**config.mk**
```make
export PLATFORM = ihp-sg13g2
export DESIGN_NAME = alu_mul_seq
export DESIGN_NICKNAME = d
export VERILOG_FILES = /design/src/rtl/alu_mul_seq_pkg.sv /design/src/rtl/alu_mul_seq.sv
export SDC_FILE = /design/constraint.sdc
export NUM_CORES = 1
export LEC_CHECK = 0
export ABC_AREA = 1
export BUFFER_PORTS_ARGS = -buffer_cell sg13g2_buf_2
export CORE_MARGIN = 25
export CORE_UTILIZATION = 31
export CTS_CLUSTER_DIAMETER = 60
export DETAILED_ROUTE_END_ITERATION = 8
export SLEW_MARGIN = 20
export SYNTH_ARGS = -nofsm -noshare
export SYNTH_HDL_FRONTEND = slang
export SYNTH_SLANG_ARGS = --single-unit
```
**constraint.sdc**
```tcl
create_clock -name clk -period 3.1 [get_ports clk]
set_clock_uncertainty 0.15 [all_clocks]
set_input_delay 0.62 -clock clk [delete_from_list [all_inputs] [get_ports clk]]
set_output_delay 0.62 -clock clk [all_outputs]
set_load 0.005 [all_outputs]
```
**src/rtl/alu_mul_seq_pkg.sv**
```systemverilog
// Shared constants for the shift-and-add multiply sequencer.
// The ALU op codes must stay identical to the ones EX decode drives.
package alu_mul_seq_pkg;

  localparam logic [3:0] ALU_NOP = 4'b0000;
  localparam logic [3:0] ALU_ADD = 4'b0001;
  localparam logic [3:0] ALU_SHL = 4'b0110;
  localparam logic [3:0] ALU_SHR = 4'b0111;

  localparam int ITER_W = 6;

  typedef enum logic [2:0] {
    ST_IDLE = 3'd0,
    ST_ADD  = 3'd1,
    ST_SHL  = 3'd2,
    ST_SHR  = 3'd3,
    ST_DONE = 3'd4
  } state_t;

endpackage

```
**src/rtl/alu_mul_seq.sv**
```systemverilog
// Multi-cycle multiplier that borrows the shared EX ALU on granted cycles
// and returns the low data_width bits of op_a*op_b.
//
// state | meaning
// IDLE  | waiting for start; ALU outputs quiet
// ADD   | acc <= acc + mc (current multiplier bit is 1)
// SHL   | mc  <= mc << 1
// SHR   | mp  <= mp >> 1, iteration complete
// DONE  | result valid, one-cycle done pulse
module alu_mul_seq
  import alu_mul_seq_pkg::*;
#(
  parameter int data_width = 32
) (
  input  logic                  clk,
  input  logic                  reset,
  input  logic                  start,
  input  logic                  abort,
  input  logic [data_width-1:0] op_a,
  input  logic [data_width-1:0] op_b,
  output logic                  busy,
  output logic                  done,
  output logic [data_width-1:0] result,
  output logic                  alu_req,
  input  logic                  alu_gnt,
  output logic [data_width-1:0] alu_a,
  output logic [data_width-1:0] alu_b,
  output logic [3:0]            alu_ctrl,
  input  logic [data_width-1:0] alu_z
);

  state_t                  state;
  state_t                  state_n;
  logic [data_width-1:0]   acc;
  logic [data_width-1:0]   mc;
  logic [data_width-1:0]   mp;
  logic [ITER_W-1:0]       iter;

  always_ff @(posedge clk or posedge reset) begin
    if (reset) begin
      state  <= ST_IDLE;
      acc    <= '0;
      mc     <= '0;
      mp     <= '0;
      iter   <= '0;
      result <= '0;
    end else begin
      state <= state_n;
      case (state)
        ST_IDLE: begin
          if (start) begin
            acc  <= '0;
            mc   <= op_a;
            mp   <= op_b;
            iter <= '0;
          end
        end
        ST_ADD: if (alu_gnt) acc <= alu_z;
        ST_SHL: if (alu_gnt) mc <= alu_z;
        ST_SHR: begin
          if (alu_gnt) begin
            mp   <= alu_z;
            iter <= iter + 1'b1;
          end
        end
        default: ;
      endcase
      // A zero multiplier skips straight to DONE while acc is still being cleared
      if (state_n == ST_DONE)
        result <= (state == ST_IDLE) ? '0 : acc;
    end
  end

  always_comb begin
    state_n  = state;
    alu_req  = 1'b0;
    alu_ctrl = ALU_NOP;
    alu_a    = '0;
    alu_b    = '0;
    case (state)
      ST_IDLE: begin
        if (start) begin
          if (op_b == '0)   state_n = ST_DONE;
          else if (op_b[0]) state_n = ST_ADD;
          else              state_n = ST_SHL;
        end
      end
      ST_ADD: begin
        alu_req  = 1'b1;
        alu_ctrl = ALU_ADD;
        alu_a    = acc;
        alu_b    = mc;
        if (alu_gnt) state_n = ST_SHL;
      end
      ST_SHL: begin
        alu_req  = 1'b1;
        alu_ctrl = ALU_SHL;
        alu_a    = mc;
        if (alu_gnt) state_n = ST_SHR;
      end
      ST_SHR: begin
        alu_req  = 1'b1;
        alu_ctrl = ALU_SHR;
        alu_a    = mp;
        if (alu_gnt) begin
          if (alu_z == '0)   state_n = ST_DONE;
          else if (alu_z[0]) state_n = ST_ADD;
          else               state_n = ST_SHL;
        end
      end
      ST_DONE: state_n = ST_IDLE;
      default: state_n = ST_IDLE;
    endcase
    // Pipeline flush cancels silently; a start in IDLE is never overridden
    if (abort && (state != ST_IDLE))
      state_n = ST_IDLE;
  end

  assign busy = (state != ST_IDLE);
  assign done = (state == ST_DONE);

endmodule

```
==> run metrics, run 1 <==
status=complete, but fails checks; failing checks=max-fanout violations; Sequential Power Share=0.442; die area=~67000 sq um; Hold Crit Class=reg2reg; Sw Share=0.2827; DP HPWL=33260 microns; Synth Net Count=1108; internal power=5.328 mW; vias in the first global route=7648; crit-path leading delay family=buffers and inverters; Worst Setup Path Type=reg2out; WL Metal3=18190 microns; sw power=2.101 mW; slowest stage delay, CP=0.24 ns; Crit path required time=2.33 ns; r2r endpoint=mp[17]; IO Count=204; Top Layer Used=Metal4; f_max=379.0 MHz; final hold vios=0; DR WL/cell=30.35 microns; H-tree Lvls=5; final worst path period need=2.638 ns; final setup fails=0; Inserted Clock Buffers=slightly below 50; 1st-pass router iterations=5; total power=~7.4 mW; Hold Path Depth=2; r2r worst-path depth=11; TritonCTS clock tree=done; DRC Markers=0; worst skew pair latency=0.36 ns; Die Y=around 260 microns; post-synthesis cell type count=21; unrepaired setup endpoints after global routing=no; initial core utilization=0.3180; WL final=between 30000 and 40000 microns; slew margin rel.=0.8234; Synth Register Bits=131; gr usage total=0.07803; r2r setup slk=1.11 ns; Post-CTS Setup Inserts=0; largest net degree at the start of global routing=17; Crit. End Element=output pin; Crit Reg-Reg Startpoint=state[2]; Mapped Cells=1007; die boundary width=258.6 microns; clock buffer depth=3; Pwr Density=435.5 nW/um^2; critical path capture point=alu_a[28]; PostCTS Resize Cnt=0; Max Fanout on Critical Path=8; Rows=54; Worst path depth=9; initial antenna violation count=0; initial drt markers=374; Layout area overhead=26.48%; CP dominant cell by count=buf_1; CTS root buffer=buf_8; port bufs=202; global route overflow=0; Core Region=about 42000 sq um; share of layout cells above drive strength 1=0.2515; antenna-violating nets left=0; Tap Count=0; CTS Hold Bufs=0; yosys warns=1; Pleak=roughly 1700 nW; crit share post-route=0.8511; crit path DAT=1.87 ns; DRT Metal2 WL=20090 microns; post-route insts no fill=1308; Worst-Margin Slew=0.4428 ns; vias post-DR=7516; Max Slew Vio Count=0; Placed Cells=between 1000 and 1500; Vias per Instance=5.746; cell area after layout=between 15000 and 20000 sq um; Clk pwr share=0.291; Antenna Cells=0; Worst setup SP type=register; CTS sink count=roughly 130; Synth Area per Inst=13.40 sq um; crit path from=state[1]; maximum VDD drop=~4.5 mV; Placed Area=15540 sq um; sequential share of the synthesized area=0.4757; Max Cap Viol=0; Mapped Area=13490 sq um; nets@finish=1408; routability congestion estimate=0.5276; worst path cell trace=inv_2 > nor2_1 > nand2b_1 > inv_1 > buf_1 > buf_1 > nand2_1 > nand3_1 > buf_2; TNS Setup=0 ns; Metal4 WL post-DR=around 1400 microns; max-fanout violation count=1; Comb power frac=0.267; Worst-path clk slew=0.03 ns; first-pass GRT wire length=57080 microns; slowest CP cell=inv_1; CP Buf/Inv Count=5
## logic make-up (layout without fill, tap and decap cells)
family          after synthesis  in the layout  share of synthesized area
compound gates              168            168                     0.1134
buf+inv                     175            476                    0.09227
flops                       131            131                     0.4757
other cells                   1              1                  0.0005380
simple gates                532            532                     0.3181
## layout by cell type (no fill, tap or decap)
cell type	netlist	final
nand2_1	223	223
buf_1	33	110
nor3_1	1	1
nor2_1	141	141
nand3_1	96	96
nand2b_1	2	2
nor3_2	1	1
dfrbpq_1	131	131
inv_2	2	3
o21ai_1	129	129
buf_16	0	16
a22oi_1	3	3
tielo	1	1
buf_2	30	208
a21oi_1	36	36
nand2_2	62	62
inv_4	2	2
nor2b_1	3	3
buf_8	5	34
inv_1	101	103
nor2_2	3	3
## layout make-up
| cell class | count | area (sq um) |
|---|---|---|
| clock buffers | 49 | 1504 |
| tie cells | 1 | 7.258 |
| fillers | 2757 | 25360 |
| clock inverters | 3 | 16.33 |
| flip-flops and latches | 131 | 6418 |
| multi-input cells | 700 | 5821 |
| repair buffers | 319 | 2709 |
| inverters | 105 | 587.9 |
## through the flow
step | utilization | setup slack, ns | hold slack (ns)
2_1_floorplan | - | 0.9764 | 0.1235
5_1_grt | 0.4022 | 0.2738 | 0.1466
3_3_place_gp | 0.3664 | 0.7597 | 0.1288
6_report | 0.4022 | 0.4616 | 0.1341
3_5_place_dp | 0.3664 | 0.7185 | 0.1290
4_1_cts | 0.4022 | 0.4146 | 0.1381
## synthesized netlist by cell type
master / n / area, sq um
nor2_1: 141 / 1023
dfrbpq_1: 131 / 6418
buf_2: 30 / 272.2
o21ai_1: 129 / 1170
nor2_2: 3 / 32.66
nor3_2: 1 / 16.33
tielo: 1 / 7.258
inv_4: 2 / 21.77
nand2_1: 223 / 1618
buf_8: 5 / 117.9
buf_4: 2 / 29.03
nand2_2: 62 / 675.0
nor3_1: 1 / 9.072
nand3_1: 96 / 870.9
buf_1: 33 / 239.5
inv_1: 101 / 549.8
a22oi_1: 3 / 32.55
nor2b_1: 3 / 27.22
nand2b_1: 2 / 18.14
inv_2: 2 / 14.52
a21oi_1: 36 / 326.6
## worst reg2reg max path, stage delays in order, from the launching register on
cell      delay [ns]
dfrbpq_1        0.22
inv_4           0.04
nand2_2         0.07
nor2_2          0.20
buf_2           0.22
inv_4           0.06
o21ai_1         0.16
buf_1           0.18
buf_1           0.22
buf_1           0.22
nor2_1          0.06
a21oi_1         0.08
## worst min path at each step
stage / start / to / slack, ns
final: result[23] / result[23] / 0.13
after CTS: result[7] / result[7] / 0.14
after global placement: result[11] / result[11] / 0.13
after detailed placement: result[31] / result[31] / 0.13
after global routing: result[7] / result[7] / 0.15
after floorplan: result[25] / result[25] / 0.12
## layer usage
metal	global-route usage	vias up
Metal4	0.0003920	0
Metal2	0.1901	3465
Metal1	-	3875
Metal3	0.1279	176
Metal5	0	-
## sequential cells by signal (all words and copies together), names as in the netlist
register  cells
result       32
acc          32
state         3
mp           32
mc           32
## power groups by stage
stage	sequential, mW	combinational [mW]	clock, mW
after detailed placement	3.30	2.00	0
after global routing	3.32	2.25	2.27
after floorplan	3.24	1.20	0
after global placement	3.29	1.97	0
final	3.28	1.99	2.16
after CTS	3.28	2.01	2.17
Note: power is estimated with default switching activity, not from simulation.
==> inputs of run 2 (changes only) <==
- CORE_UTILIZATION: 31 -> 30
- clock period: 3.1 -> 3.2 ns (I/O delays scaled with it)
==> run 2 against run 1 <==
- critical path type unchanged
- largest power group unchanged
- largest cell class unchanged
- the flow still finishes with violations (max-fanout violations)
- die area grew 2.7%
- count of clock-buffer cells in the layout is the same
- total power shrank 2.9%
==> run metrics, run 2 (same netlist as run 1, synthesis figures left out) <==
die area=slightly below 70000 sq um; DRC Markers=0; Rows=55; initial core utilization=0.3072; crit path DAT=around 1.9 ns; max-fanout violation count=1; failing checks=max-fanout violations; f_max=374.1 MHz; PostCTS Resize Cnt=0; die boundary width=262.1 microns; total power=7.217 mW; routability congestion estimate=0.5522; 1st-pass router iterations=5; Worst-path clk slew=~0.020 ns; Hold Crit Class=reg2reg; status=complete, but fails checks; Layout fillers=2885; WL final=around 40000 microns; Pwr Density=424.2 nW/um^2; Worst Setup Path Type=reg2out; H-tree Lvls=5; clock buffer depth=3; port bufs=202; worst skew pair latency=0.37 ns; Die Y=262.1 microns; Layout area overhead=26.12%; Max Cap Viol=0; Crit path required time=2.41 ns; r2r setup slk=1.01 ns; TritonCTS clock tree=done; Core Region=43910 sq um; commonest cells after routing, fill and taps aside=nand2_1, buf_2, nor2_1; largest net degree at the start of global routing=17; unrepaired setup endpoints after global routing=no; Tap Count=0; Pleak=1765 nW; gr usage total=0.07696; final worst path period need=2.673 ns; initial drt markers=450; crit path setup slack, layout=0.5271 ns; DR WL/cell=30.96 microns; nets@finish=1402; most common cell after layout, fill and taps aside=nand2_1; vias in the first global route=7695; CTS root buffer=buf_8; first-pass GRT wire length=58180 microns; final hold vios=0; share of layout cells above drive strength 1=0.2504; initial antenna violation count=0; Worst setup SP type=register; Vias per Instance=5.770; vias post-DR=7512; final setup fails=0; TNS Setup=0 ns; CTS Hold Bufs=0; antenna-violating nets left=0; Worst-Margin Slew=0.6754 ns; Antenna Cells=0; DP HPWL=around 34000 microns; maximum VDD drop=between 20 and 25 mV; slew margin rel.=0.7306; Max Fanout on Critical Path=8; IO Count=204; CTS sink count=131; Crit. End Element=output pin; Place WS=0.7798 ns; Max Slew Vio Count=0; crit share post-route=0.8353; Inserted Clock Buffers=roughly 50; Post-CTS Setup Inserts=0; global route overflow=0
## run 2: cell type report
cell class                 instances  area [sq um]  share of cell area
tie                                1         7.258           0.0004266
sequential                       131          6418              0.3772
timing repair buffer             313          2660              0.1563
multi-input combinational        700          5821              0.3421
clock buffer                      49          1504             0.08841
inverter                         105         587.9             0.03455
clock inverter                     3         16.33           0.0009598
## run 2: through the flow
step             util  cells  hold slack, ns  instance area, sq um
2_1_floorplan       -   1007          0.1235                 13490
3_3_place_gp   0.3529   1250          0.1272                 15490
3_5_place_dp   0.3529   1250          0.1298                 15490
4_1_cts        0.3875   1302          0.1382                 17010
5_1_grt        0.3875   1302          0.1481                 17010
6_report       0.3875   1302          0.1394                 17010
## run 2: power by group
part / switching (mW) / internal, mW
combinational: 1.26 / 0.675
clock: 0.631 / 1.48
sequential: 0.176 / 2.99
total: 2.06 / 5.15
## run 2: path summary, 6_finish.rpt
kind	startpoint	to	cells past startpoint
worst max-delay path	state[2]	alu_a[6]	9
worst min-delay path	result[11]	result[11]	2
worst max register to register	state[2]	mp[20]	11
worst min register to register	result[11]	result[11]	2
max in group asynchronous	reset	mp[9]	5
min in group asynchronous	reset	mc[5]	2
## run 2: routing by layer
metal	vias up	global-route usage	wire length (microns)
Metal3	140	0.1259	18550
Metal5	-	0	0
Metal4	0	0.002134	1240
Metal2	3510	0.1859	20520
Metal1	3862	-	-
## run 2: critical path, cell delays in order, from the launching register on
cell and delay [ns]:
dfrbpq_1 0.24, inv_4 0.04, nand2_2 0.08, nor2_1 0.29
buf_1 0.24, buf_1 0.19, buf_1 0.18, nand2_1 0.09
nand3_1 0.08, buf_2 0.09
==> inputs of run 3 (changes only) <==
- clock period: 3.2 -> 2.2 ns (I/O delays scaled with it)
==> run 3 against run 2 <==
- the flow still finishes with violations (max-fanout violations)
- worst hold slack worse by 0.048 ns
- clock power is 44% higher
- utilization is 0.51 points higher
- non-clock buffer count is 24 higher
- die area stayed put
- wire length is 1.8% higher
- critical path type unchanged
==> run metrics, run 3 (same netlist as run 1, synthesis figures left out) <==
Top Layer Used=Metal4; Worst setup SP type=register; Vias per Instance=5.723; CTS root buffer=buf_8; commonest cells after routing, fill and taps aside=nand2_1, buf_2, nor2_1; Hold Path Depth=2; Worst Setup Path Type=reg2out; Crit. End Element=output pin; Crit Reg-Reg Startpoint=state[1]; clock buffer depth=3; nets@finish=1426; Placed Cells=1271; vias post-DR=7589; initial core utilization=0.3072; unrepaired setup endpoints after global routing=yes; Metal4 WL post-DR=between 1000 and 1500 microns; status=complete, but fails checks; Hold Crit Class=in2reg; global route overflow=0; Core Region=43910 sq um; CP Buf/Inv Count=4; DRT Metal2 WL=21060 microns; Pwr Density=614.0 nW/um^2; Max Fanout on Critical Path=8; crit-path leading delay family=buffers and inverters; Clk pwr share=0.289; final hold vios=0; worst hold start=abort; worst skew pair latency=0.37 ns; slowest CP cell=dfrbpq_1; IO Count=204; Sw Share=0.2855; most common cell after layout, fill and taps aside=nand2_1; share of layout cells above drive strength 1=0.2594; Sequential Power Share=0.435; routability congestion estimate=roughly 0.55; register area=6418 sq um; max-fanout violation count=1; H-tree Lvls=5; Max Cap Viol=0; sw power=just over 3 mW; CP dominant cell by count=buf_2; gr usage total=0.07841; Hold Crit Endpoint=state[0]; Inserted Clock Buffers=49; Comb power frac=0.276; Multi-input gate area=5821 sq um; Pleak=1754 nW; post-route insts no fill=1326; Rows=55; DR WL/cell=30.94 microns; CTS Hold Bufs=0; crit path DAT=1.47 ns; CTS sink count=131; maximum VDD drop=between 30 and 40 mV; Tap Count=0; die boundary width=262.1 microns; final setup fails=0; Layout area overhead=27.79%; DP HPWL=between 30000 and 40000 microns; r2r setup slk=0.39 ns; largest net degree at the start of global routing=17; worst path cell trace=inv_4 > nand2_2 > nor2_2 > buf_2 > buf_2 > nand2_1 > nand3_1 > buf_2; 1st-pass router iterations=5; slew margin rel.=0.8809; share of the core filled with cells=0.3926; failing checks=max-fanout violations; Antenna Cells=0; WL final=41030 microns; f_max=484.7 MHz; Max Slew Vio Count=0; Worst-path clk slew=0.03 ns; port bufs=202; internal power=7.561 mW; vias in the first global route=just under 8000; final worst path period need=2.063 ns; slowest stage delay, CP=approximately 0.23 ns; Layout fillers=2869; TritonCTS clock tree=done; crit share post-route=0.9379; Worst-Margin Slew=0.2987 ns; Die Y=262.1 microns; Crit path required time=1.61 ns; initial drt markers=about 400; antenna-violating nets left=0; cell area after layout=around 17000 sq um; WL Metal3=18800 microns; hold_ws=0.09111 ns; die area=68670 sq um; r2r worst-path depth=9; Placed Area=15650 sq um; initial antenna violation count=0; r2r endpoint=mc[16]; first-pass GRT wire length=~59000 microns; DRC Markers=0
-- run 3: cell count changes in the layout (fill, tap and decap cells not counted), sizes merged --
| cell | delta |
|---|---|
| buf | +24 |
-- run 3: worst max path at each step --
| stage | cells past startpoint | slack, ns | end | from |
|---|---|---|---|---|
| global placement | 12 | 0.25 | result[7] | op_b[17] |
| finish | 8 | 0.14 | alu_a[19] | state[2] |
| detailed placement | 12 | 0.20 | result[7] | op_b[17] |
| global route | 8 | -0.01 | alu_a[31] | state[1] |
| CTS | 8 | 0.006 | alu_a[14] | state[1] |
| floorplan | 1 | 0.26 | acc[0] | reset |
-- run 3: routing by layer --
layer,GRT usage,up-vias
Metal1,-,3912
Metal2,0.1882,3513
Metal3,0.1296,164
Metal4,0.001757,0
Metal5,0,-
-- run 3: timing repair --
| action | CTS | global route |
|---|---|---|
| gates resized for setup | 4 | 14 |
| setup endpoints to repair | 17 | 31 |
| setup buffers | 0 | 3 |
| pin swaps | 0 | 1 |
-- run 3: metrics by stage --
| stage | setup TNS, ns | power, mW | setup slack [ns] |
|---|---|---|---|
| finish | 0 | 10.59 | 0.1367 |
| global route | -0.01799 | 11.16 | -0.01042 |
| CTS | 0 | 10.58 | 0.005732 |
| detailed placement | 0 | 7.513 | 0.1997 |
| global placement | 0 | 7.457 | 0.2455 |
| floorplan | 0 | 6.252 | 0.2564 |
-- run 3: power by group through the flow --
| stage | Combinational [mW] | Clock (mW) | Sequential (mW) |
|---|---|---|---|
| 2_1_floorplan | 1.68 | 0 | 4.57 |
| 3_3_place_gp | 2.84 | 0 | 4.61 |
| 3_5_place_dp | 2.88 | 0 | 4.64 |
| 4_1_cts | 2.90 | 3.07 | 4.61 |
| 5_1_grt | 3.30 | 3.19 | 4.67 |
| 6_report | 2.92 | 3.06 | 4.61 |
-- run 3: area by class of cell --
cell class	instances	area share
Clock buffer	49	0.08725
Clock inverter	3	0.0009473
Inverter	105	0.03421
Multi-Input combinational cell	700	0.3376
Sequential cell	131	0.3723
Tie cell	1	0.0004210
Timing Repair Buffer	337	0.1672
